<file path="config.mk">
export PLATFORM = asap7
export DESIGN_NAME = q2_sequencer
export DESIGN_NICKNAME = d
export VERILOG_FILES = /design/src/rtl/q2_sequencer.sv
export SDC_FILE = /design/constraint.sdc
export NUM_CORES = 1
export LEC_CHECK = 0
export BUFFER_PORTS_ARGS = -buffer_cell BUFx2_ASAP7_75t_R
export CORE_MARGIN = 1
export CORE_UTILIZATION = 39
export CORNER = WC
export CTS_BUF_LIST = BUFx4_ASAP7_75t_R
export DETAILED_ROUTE_END_ITERATION = 10
export PLACE_DENSITY = 0.68
export SETUP_SLACK_MARGIN = 40.0
export SYNTH_ARGS = -nofsm -noshare
export SYNTH_HDL_FRONTEND = slang
export SYNTH_SLANG_ARGS = --single-unit
</file>
<file path="constraint.sdc">
# times in ps, capacitances in fF
create_clock -name clk -period 430 [get_ports clk]
set_clock_uncertainty 10 [all_clocks]
set_input_delay 64.5 -clock clk [delete_from_list [all_inputs] [get_ports clk]]
set_output_delay 64.5 -clock clk [all_outputs]
set_load 5 [all_outputs]
</file>
<file path="src/rtl/q2_sequencer.sv">
// Control sequencer for a bit-serial CPU: fetches an instruction, optionally dereferences,
// then runs a WIDTH-cycle serial ALU pass or a single store/jump step.
module q2_sequencer #(
  parameter int WIDTH = 8,
  parameter int CNT_W = $clog2(WIDTH)
) (
  input  logic       clk,
  input  logic       rst_n,
  input  logic       run,
  input  logic       step,
  input  logic       mem_rdy,
  input  logic [2:0] opcode,
  input  logic       deref,
  input  logic       f,
  input  logic       x0,
  input  logic       alu_cout,
  input  logic       dbus_msb,
  input  logic       dep_sw,
  input  logic       incp_db,
  output logic [2:0] state,
  output logic       busy,
  output logic       rdp,
  output logic       rdx,
  output logic       rda,
  output logic       rdm,
  output logic       wro,
  output logic       wra,
  output logic       wrx,
  output logic       wrp,
  output logic       wrm,
  output logic       wrf,
  output logic       incp,
  output logic       fout,
  output logic [1:0] xhin_sel,
  output logic       xlin_sel
);

  typedef enum logic [2:0] {
    S_IDLE   = 3'd0,
    S_FETCH  = 3'd1,
    S_DECODE = 3'd2,
    S_DEREF  = 3'd3,
    S_LOAD   = 3'd4,
    S_ALU    = 3'd5,
    S_EXEC   = 3'd6
  } state_e;

  localparam logic [CNT_W-1:0] CntLast = CNT_W'(WIDTH - 1);

  state_e           state_q, state_d;
  logic [CNT_W-1:0] cnt_q, cnt_d;
  logic             step_q, step_d;
  logic             exit_instr;

  always_ff @(posedge clk or negedge rst_n) begin
    if (!rst_n) begin
      state_q <= S_IDLE;
      cnt_q   <= '0;
      step_q  <= 1'b0;
    end else begin
      state_q <= state_d;
      cnt_q   <= cnt_d;
      step_q  <= step_d;
    end
  end

  // Memory handshake: a memory state issues its read/write enable every cycle and
  // waits; the cycle with mem_rdy=1 is the completing cycle, and only that cycle
  // carries the capturing write strobe and advances the state.
  always_comb begin
    state_d    = state_q;
    cnt_d      = cnt_q;
    step_d     = step_q;
    exit_instr = 1'b0;
    rdp        = 1'b0;
    rda        = 1'b0;
    rdm        = 1'b0;
    wro        = 1'b0;
    wra        = 1'b0;
    wrx        = 1'b0;
    wrp        = 1'b0;
    wrm        = 1'b0;
    wrf        = 1'b0;
    incp       = 1'b0;
    fout       = 1'b0;
    xhin_sel   = 2'd0;
    xlin_sel   = 1'b0;

    case (state_q)
      S_IDLE: begin
        wrm  = dep_sw;
        incp = incp_db;
        if (run) begin
          state_d = S_FETCH;
        end else if (step) begin
          state_d = S_FETCH;
          step_d  = 1'b1;
        end
      end

      S_FETCH: begin
        rdp      = 1'b1;
        xhin_sel = dbus_msb ? 2'd2 : 2'd1;
        if (mem_rdy) begin
          wro     = 1'b1;
          wrx     = 1'b1;
          incp    = 1'b1;
          state_d = S_DECODE;
        end
      end

      S_DECODE: begin
        if (deref)          state_d = S_DEREF;
        else if (!opcode[2]) state_d = S_LOAD;
        else                state_d = S_EXEC;
      end

      S_DEREF: begin
        rdm      = 1'b1;
        xhin_sel = 2'd3;
        if (mem_rdy) begin
          wrx     = 1'b1;
          state_d = opcode[2] ? S_EXEC : S_LOAD;
        end
      end

      S_LOAD: begin
        rdm      = 1'b1;
        xhin_sel = 2'd3;
        if (mem_rdy) begin
          wrx     = 1'b1;
          cnt_d   = '0;
          state_d = S_ALU;
        end
      end

      S_ALU: begin
        xlin_sel = 1'b1;
        wra      = 1'b1;
        wrx      = 1'b1;
        if (cnt_q == CntLast) begin
          // Flag is captured only once, from the final serial bit.
          wrf        = 1'b1;
          cnt_d      = '0;
          exit_instr = 1'b1;
          case (opcode)
            3'd0, 3'd1: fout = 1'b1;
            3'd2:       fout = alu_cout;
            3'd3:       fout = x0 | alu_cout;
            default:    fout = 1'b0;
          endcase
        end else begin
          cnt_d = cnt_q + CNT_W'(1);
        end
      end

      S_EXEC: begin
        rda = 1'b1;
        case (opcode)
          3'd5: begin
            if (mem_rdy) begin
              wrm        = 1'b1;
              exit_instr = 1'b1;
            end
          end
          3'd6: begin
            wrp        = 1'b1;
            exit_instr = 1'b1;
          end
          3'd7: begin
            wrp        = ~f;
            exit_instr = 1'b1;
          end
          default: exit_instr = 1'b1;
        endcase
      end

      default: state_d = S_IDLE;
    endcase

    // A pending single-step always returns to IDLE, even if run rose meanwhile.
    if (exit_instr) begin
      if (run && !step_q) begin
        state_d = S_FETCH;
      end else begin
        state_d = S_IDLE;
        step_d  = 1'b0;
      end
    end
  end

  assign state = state_q;
  assign busy  = (state_q != S_IDLE);
  assign rdx   = (state_q != S_IDLE) && (state_q != S_FETCH);

endmodule

</file>
==> results of run 1 <==
-- logic make-up (layout without fill, tap and decap cells) --
group           count (synthesis)  in the layout  synth area share, %
compound gates                 22             22                 25.4
buf+inv                        19             80                 16.1
other cells                     1              7                0.443
simple gates                   30             30                 29.5
xor+xnor                        1              1                 1.62
flops                           7              7                 26.9
-- final timing paths --
| path | start | end | slack [ps] | cells past startpoint |
|---|---|---|---|---|
| setup / recovery | state[2] | incp | -2 | 6 |
| max in group asynchronous | rst_n | step_q | 386 | 2 |
| hold / removal | rst_n | cnt_q[1] | 8 | 2 |
| min in group clk | run | step_q | 30 | 3 |
| hold reg to reg | step_q | step_q | 76 | 1 |
| setup reg to reg | state[2] | state[2] | 0.4 | 8 |
-- stage by stage --
step / power, mW / TNS (ps) / hold slack [ps] / util [%] / worst slack, ps
after floorplan: 0.145 / 0 / 26.3 / - / 30.5
after global placement: 0.164 / 0 / 54.8 / 55.0 / 48.1
after detailed placement: 0.165 / 0 / 55.2 / 55.0 / 44.9
after CTS: 0.224 / -3.43 / 8.58 / 67.3 / -1.95
after global routing: 0.246 / -34.2 / 8.35 / 71.2 / -9.14
final: 0.239 / -3.40 / 8.37 / 71.2 / -1.73
-- synthesized netlist by cell type, drive strengths merged (2+ instances only) --
master      n
INV        12
AO32        4
AND3        7
OAI21       2
OR2         2
BUF         7
NOR2        2
NAND2       7
DFFASRHQN   7
AND2        3
AO21        9
OR3         6
AOI21       2
-- registers in the layout, summed over array words and instances, names as in the netlist --
name	flops
cnt_q	3
state	3
step_q	1
-- routing by layer --
layer  wire length, µm  up-vias
M7                   0        -
M6                   0        0
M5                  16        0
M4                  16       24
M3                 132       63
M2                  95      534
M1                   -      401
-- report_power, final --
part | total (mW) | internal (mW) | switching, mW
combinational | 0.191 | 0.0962 | 0.0946
clock | 0.0181 | 0.0129 | 0.00520
sequential | 0.0300 | 0.0255 | 0.00450
-- critical path, stage by stage (launching register included) --
cell,delay [ps]
DFFASRHQNx1,98
BUFx6f,45
NAND2x2,23
NOR2x2,22
AND2x4,31
AO21x2,39
BUFx6f,30
-- final cells by class --
cell class / count / area share, %
tie cells: 7 / 1.78
flip-flops and latches: 7 / 15.4
multi-input cells: 53 / 34.5
well taps: 36 / 6.11
repair buffers: 64 / 34.9
clock buffers: 4 / 2.37
inverters: 12 / 4.83
-- what timing repair did --
action	CTS	global route
hold buffers	1	0
resized for setup	44	12
gates cloned	1	0
setup buffers	17	9
pin swaps	11	7
endpoints found under the setup margin	14	18
hold endpoints to repair	7	0
==> metrics.md, run 1 <==
| Metric | Value |
|---|---|
| Area of the multi-input gates | roughly 5.9 µm² |
| Most common cell after layout, fill and taps aside | BUFx2 |
| Num rows | 18 |
| IO Count | 34 |
| Crit path required time | around 360 ps |
| CTS sink count | 7 |
| Cts bufs inserted | 3 |
| Number of remaining DRC errors | 0 |
| Vias in the first global route | slightly below 1000 |
| Placed cells | 151 |
| H-tree depth | 1 |
| Via Count | 1022 |
| Setup Viol. Count Final | 2 |
| Tightest Hold Check Type | in -> async |
| Final worst slack | -1.73 ps |
| Detailed Route WL | between 200 and 300 µm |
| Mapped Area | roughly 9.9 µm² |
| M2 Track Usage GR | 12.6% |
| First-pass GRT wire length | approximately 400 µm |
| Pin count of the biggest net entering global routing | 10 |
| Detail Route Antenna Nets | 0 |
| Critical Path End Type | output port |
| Area occupied by registers | 2.65 µm² |
| Fmax | 2.32 GHz |
| Status | finished, violations left |
| Grt ovf | 0 |
| Top_reg_cell synth | DFFASRHQNx1 |
| Fillers | between 100 and 150 |
| Die Y | between 7 and 8 µm |
| Final Non-Filler Cells | 183 |
| Clock Path Buffers | 2 |
| Synth top area cells | DFFASRHQNx1, AO21x1, AND3x1, NAND2x1, OR3x1 |
| Net count, final | ~160 |
| Largest area contributor in the netlist | DFFASRHQNx1 |
| CP Max Fanout | 5 |
| Die Area | 49.4 µm² |
| Layout cell share with drive strength beyond 1 | 61.9% |
| Max Cap Viol | 0 |
| Routed vias/inst | about 5.6 |
| Slew margin rel. | 76.3% |
| Unique cell type count in the Yosys netlist | 31 |
| M3 usage | approximately an eighth |
| Synth Warn # | 1 |
| Port Buffers | 33 |
| Initial core utilization | 40.9% |
| All-Layer GR Usage | 6.30% |
| Placeable Area | 24.1 µm² |
| Arrival @ worst endpoint | 357 ps |
| TritonRoute pass-1 iters | 2 |
| Clock latency on the worst-skew pair | 65 ps |
| Worst-margin pin slew | between 70 and 80 ps |
| Final Cell Area | approximately 17 µm² |
| Post-DP HPWL | roughly 180 µm |
| RSZ-0062 raised after global routing | yes |
| CTS tree | built |
| Most frequent cells in the layout | BUFx2, BUFx6f |
| Most Crowded Layer GR | M3 |
| Register area share after synthesis | around 27% |
| Crit start category | register |
| Final period util | 100% |
| Critical setup path kind | reg -> out |
| Pwr dens | roughly 14000 mW/mm² |
| Slew Limit Fails | 0 |
| Register bit count reported by yosys | 7 |
| Leakage | approximately 240 nW |
| Async SR Flop Fraction | 100% |
| Drt first-iter violations | 8 |
| Avg WL per Cell | 1.43 µm |
| Clk root buf | BUFx4 |
| P&R area growth vs syn | 74.1% |
| Failing checks | setup timing |
| Worst vdd ir | 0.00720 V |
| Routability cong. | roughly 0.47 |
| Placed inst area | approximately 13 µm² |
| N_diodes | 0 |
| Post-Syn Instances | 80 |
| Clock transition at the registers of the reported paths | about 19 ps |
| Yosys top cell area share | about 27% |
| Average size of a mapped cell | approximately 0.12 µm² |
| Tmin final | 432 ps |
| Die width | roughly 7.0 µm |
| M4 Use GR | 2.27% |
| Final hold violation count | 0 |
Note: power is estimated with default switching activity, not from simulation.
==> run 2: changes to the inputs <==
CORE_UTILIZATION = 40   (was 39)
PLACE_DENSITY = 0.69   (was 0.68)
==> metrics.md, run 2 (synthesis results as in run 1) <==
| Metric | Value |
|---|---|
| Final Util | roughly 72% |
| CTS tree | built |
| Worst R2R Setup Slack | between 30 and 40 ps |
| Sw power | between 0.1 and 0.15 mW |
| Routed vias/inst | between 5 and 6 |
| Total power | about 0.24 mW |
| Tightest Hold Check Type | in -> async |
| RSZ-0062 raised after global routing | yes |
| Net count, final | 160 |
| Worst-margin pin slew | around 77 ps |
| Die Y | around 7 µm |
| CP Max Fanout | 8 |
| Leakage | roughly 250 nW |
| Routability cong. | approximately 0.47 |
| Crit start category | register |
| R2r endpoint | state[2] |
| IO Count | 34 |
| RR Startpoint | state[2] |
| Pin count of the biggest net entering global routing | 9 |
| Placed inst area | between 10 and 15 µm² |
| Slew Limit Fails | 0 |
| Via Count | 1020 |
| Placeable Area | roughly 24 µm² |
| Number of remaining DRC errors | 0 |
| Vias in the first global route | 966 |
| Worst vdd ir | 0.00624 V |
| DR WL M3 | 155 µm |
| Final period util | 101% |
| Placed cells | about 150 |
| Detail Route Antenna Nets | 0 |
| Tmin final | between 400 and 500 ps |
| N_diodes | 0 |
| Clock Path Buffers | 2 |
| Max layer used | M5 |
| Clock power frac | around 7.5% |
| Final worst slack | -2.83 ps |
| Port Buffers | 33 |
| Fmax | ~2.3 GHz |
| Avg WL per Cell | ~1.6 µm |
| Die width | 6.97 µm |
| First-pass GRT wire length | around 430 µm |
| Initial core utilization | around two fifths |
| Critical setup path kind | reg -> out |
| Die Area | around 49 µm² |
| Most frequent cells in the layout | BUFx2, BUFx6f |
| Grt ovf | 0 |
| Failing checks | setup timing |
| Arrival @ worst endpoint | approximately 360 ps |
| Detailed Route WL | 285 µm |
| Num rows | 18 |
| Status | finished, violations left |
| H-tree depth | 1 |
| Cts bufs inserted | 3 |
| TritonRoute pass-1 iters | 2 |
| Drt first-iter violations | 17 |
| Final hold violation count | 0 |
| Final Cell Area | 17.3 µm² |
| Clock latency on the worst-skew pair | roughly 65 ps |
| Dpl ws | about 48 ps |
| Layout cell share with drive strength beyond 1 | between 60% and 70% |
| Setup Viol. Count Final | 2 |
| Fillers | 124 |
| Max Cap Viol | 0 |
| Sw frac | 43.6% |
| Crit path required time | around 360 ps |
| Final Non-Filler Cells | 180 |
| P&R area growth vs syn | 75.3% |
| Clock transition at the registers of the reported paths | 18 ps |
| Total negative slack | -3.66 ps |
| Int Pwr | approximately 0.14 mW |
| Wl on M2 | around 82 µm |
| All-Layer GR Usage | approximately 6.9% |
| CTS sink count | 7 |
| Most common cell after layout, fill and taps aside | BUFx2 |
| Slew margin rel. | about three quarters |
| Post-DP HPWL | roughly 190 µm |
| M4 WL | 27 µm |
| Clk root buf | BUFx4 |
| Power share of the sequential group | 12.5% |
| Min Hold Slack | between 9 and 10 ps |
| Worst reg-to-reg path cell count | 7 |
| Combinational share of power | between 80% and 90% |
| Critical Path End Type | output port |
| Pwr dens | approximately 14000 mW/mm² |
==> run 2: cell types whose count changed in the layout (fill, tap and decap cells not counted) <==
cell,previous run,this run
BUFx12f,0,1
BUFx2,40,34
BUFx4f,0,2
NAND2x1,5,4
NAND2x2,2,3
==> run 2: cell type report <==
| class | count | area [µm²] | share of cell area [%] |
|---|---|---|---|
| Inverter | 12 | 0.831 | 4.80 |
| Clock buffer | 4 | 0.408 | 2.36 |
| Tie cell | 7 | 0.306 | 1.77 |
| Tap cell | 36 | 1.05 | 6.07 |
| Timing Repair Buffer | 61 | 6.07 | 35.0 |
| Multi-Input combinational cell | 53 | 5.99 | 34.6 |
| Sequential cell | 7 | 2.65 | 15.3 |
==> run 2: worst max-delay path, cell delays in order (launching register included) <==
cell and delay [ps]:
DFFASRHQNx1 92, BUFx6f 45, INVx11 15, AND5x2 63, AND3x1 40, BUFx3 36
==> run 2: how the worst max path moves through the flow <==
stage / startpoint / to / slack, ps / cells after the start
finish: state[2] / fout / -3 / 5
global route: state[1] / xhin_sel[1] / -12 / 6
CTS: state[0] / fout / -0.8 / 5
detailed placement: state[2] / wrp / 48 / 5
global placement: state[2] / wrp / 48 / 5
floorplan: cnt_q[0] / state[2] / 30 / 6
==> run 2: power groups by stage <==
stage | sequential [mW] | combinational, mW | clock, mW
CTS | 0.0300 | 0.173 | 0.0185
floorplan | 0.0316 | 0.114 | 0
detailed placement | 0.0304 | 0.134 | 0
global placement | 0.0303 | 0.133 | 0
global route | 0.0304 | 0.200 | 0.0191
finish | 0.0301 | 0.193 | 0.0182
==> run 2: timing repair <==
item,in CTS,in global routing
setup endpoints to repair,14,15
gates resized for setup,46,15
hold endpoints to repair,7,0
gates cloned,1,0
pin swaps,13,11
setup buffers,15,8
hold buffers,1,0
==> run 2: layer usage <==
layer | vias up | global-route usage, %
M7 | - | 0
M6 | 0 | 0
M5 | 0 | 4.09
M4 | 24 | 2.21
M3 | 75 | 14.6
M2 | 526 | 12.9
M1 | 395 | -
==> run 3: changes to the inputs <==
--- a/config.mk
+++ b/config.mk
@@ -7,8 +7,9 @@
 export LEC_CHECK = 0
 export BUFFER_PORTS_ARGS = -buffer_cell BUFx2_ASAP7_75t_R
-export CORE_MARGIN = 1
+export CORE_MARGIN = 1.2
 export CORE_UTILIZATION = 40
 export CORNER = WC
 export CTS_BUF_LIST = BUFx4_ASAP7_75t_R
+export CTS_CLUSTER_SIZE = 20
 export DETAILED_ROUTE_END_ITERATION = 10
 export PLACE_DENSITY = 0.69
==> constraint.sdc (replaced) <==
# times in ps, capacitances in fF
create_clock -name clk -period 430 [get_ports clk]
set_clock_uncertainty 10 [all_clocks]
set_input_delay 21.5 -clock clk [delete_from_list [all_inputs] [get_ports clk]]
set_output_delay 21.5 -clock clk [all_outputs]
set_load 5 [all_outputs]
==> metrics.md, run 3 (synthesis results as in run 1) <==
| Metric | Value |
|---|---|
| Most frequent CP cell | BUFx3 |
| Grt ovf | 0 |
| Final worst slack | 35.4 ps |
| Max stage delay on crit path | 96 ps |
| Net count, final | between 150 and 200 |
| Crit start category | register |
| Via Count | 986 |
| Dpl ws | ~39 ps |
| Max Cap Viol | 0 |
| Fillers | 123 |
| Total power | 0.206 mW |
| Worst R2R Setup Slack | between 40 and 50 ps |
| Tmin final | slightly below 400 ps |
| Final Non-Filler Cells | between 150 and 200 |
| Layout cell share with drive strength beyond 1 | a little under three fifths |
| Leakage | slightly below 200 nW |
| Worst-margin pin slew | about 77 ps |
| Most frequent cells in the layout | BUFx2, BUFx3, AO21x1 |
| Routability cong. | approximately 0.49 |
| Initial core utilization | 43.8% |
| Most common cell after layout, fill and taps aside | BUFx2 |
| CP Max Fanout | 4 |
| Drt first-iter violations | 24 |
| Slowest library cell on the worst path | DFFASRHQNx1 |
| Tightest Hold Check Type | in -> async |
| Final period util | 91.8% |
| CTS sink count | 7 |
| CTS tree | built |
| RSZ-0062 raised after global routing | yes |
| Vias in the first global route | roughly 940 |
| Status | finished, final reports clean |
| Min Hold Slack | 10.1 ps |
| Detailed Route WL | about 260 µm |
| Clock Path Buffers | 2 |
| Slew Limit Fails | 0 |
| Fmax | 2.53 GHz |
| Clock transition at the registers of the reported paths | just under 20 ps |
| Placed cells | between 100 and 150 |
| Die Area | approximately 54 µm² |
| Clk root buf | BUFx4 |
| N_diodes | 0 |
| Area of the multi-input gates | 5.73 µm² |
| Area occupied by registers | between 2 and 3 µm² |
| Placeable Area | 22.6 µm² |
| All-Layer GR Usage | 6.00% |
| Port Buffers | 33 |
| Final hold violation count | 0 |
| Setup Viol. Count Final | 0 |
| IO Count | 34 |
| TritonRoute pass-1 iters | 2 |
| Crit path cell chain | BUFx3, BUFx3, OR3x1, INVx2, BUFx6f |
| Pwr dens | between 10000 and 15000 mW/mm² |
| Pin count of the biggest net entering global routing | 8 |
| Number of remaining DRC errors | 0 |
| Worst reg-to-reg path cell count | 7 |
| Slew margin rel. | around 76% |
| P&R area growth vs syn | 57.5% |
| Critical Path End Type | output port |
| Detail Route Antenna Nets | 0 |
| Post-DP HPWL | 196 µm |
| RR Startpoint | state[2] |
| First-pass GRT wire length | approximately 400 µm |
| Die Y | between 7 and 8 µm |
| Crit path required time | roughly 400 ps |
| Avg WL per Cell | 1.47 µm |
| Cts bufs inserted | 3 |
| Arrival @ worst endpoint | between 300 and 400 ps |
| Total negative slack | 0 ps |
| Worst vdd ir | between 0.007 and 0.008 V |
| Num rows | 17 |
| H-tree depth | 1 |
| Die width | 7.37 µm |
| Routed vias/inst | 5.67 |
| R2r endpoint | state[2] |
| Clock latency on the worst-skew pair | roughly 66 ps |
| Critical setup path kind | reg -> out |
run 3: cell count changes in the layout (fill, tap and decap cells not counted), moves of 2 or more:
cell,delta
BUFx4f,-2
AO21x2,-3
NAND2x1,+2
BUFx3,+3
AO21x1,+3
BUFx2,+8
BUFx6f,-12
NAND2x2,-2
run 3: how the worst max path moves through the flow:
stage / startpoint / end
6_report: state[0] / wra
5_1_grt: state[0] / xlin_sel
4_1_cts: state[2] / fout
3_5_place_dp: state[0] / state[2]
3_3_place_gp: state[0] / state[0]
2_1_floorplan: cnt_q[0] / state[2]
run 3: power breakdown:
part	internal (mW)	switching, mW
combinational	0.0707	0.0861
sequential	0.0255	0.00434
clock	0.0129	0.00599
run 3: layout make-up:
type / instances / area share [%]
multi-input combinational: 53 / 36.9
timing repair buffer: 57 / 30.0
sequential: 7 / 17.1
tap: 34 / 6.38
inverter: 12 / 5.07
clock buffer: 4 / 2.63
tie: 7 / 1.97
run 3: routing by layer:
metal  vias up  routed length [µm]  global-route usage, %
M5           0                  18                   3.72
M2         512                  90                   12.4
M6           0                   0                      0
M4          24                  25                   2.01
M1         387                   -                      -
M3          63                 122                   11.3
M7           -                   0                      0
run 3: worst max-delay path: cells and delay by family (launching register included):
kind | cells | cell delay [ps]
buffers and inverters | 4 | 140
DFF | 1 | 96
and+or+nand+nor | 1 | 59
run 3: repair_timing:
| action | in CTS | in global routing |
|---|---|---|
| setup endpoints to repair | 15 | 11 |
| hold buffers | 6 | 0 |
| pin swaps | 3 | 3 |
| setup buffers | 9 | 6 |
| resized for setup | 14 | 9 |
| hold endpoints to repair | 9 | 0 |
run 3: through the flow:
| stage | area [µm²] | util [%] |
|---|---|---|
| finish | 15.5 | 68.9 |
| floorplan | 10.1 | - |
| CTS | 14.9 | 65.9 |
| global route | 15.5 | 68.9 |
| detailed placement | 13.0 | 57.5 |
| global placement | 13.0 | 57.5 |
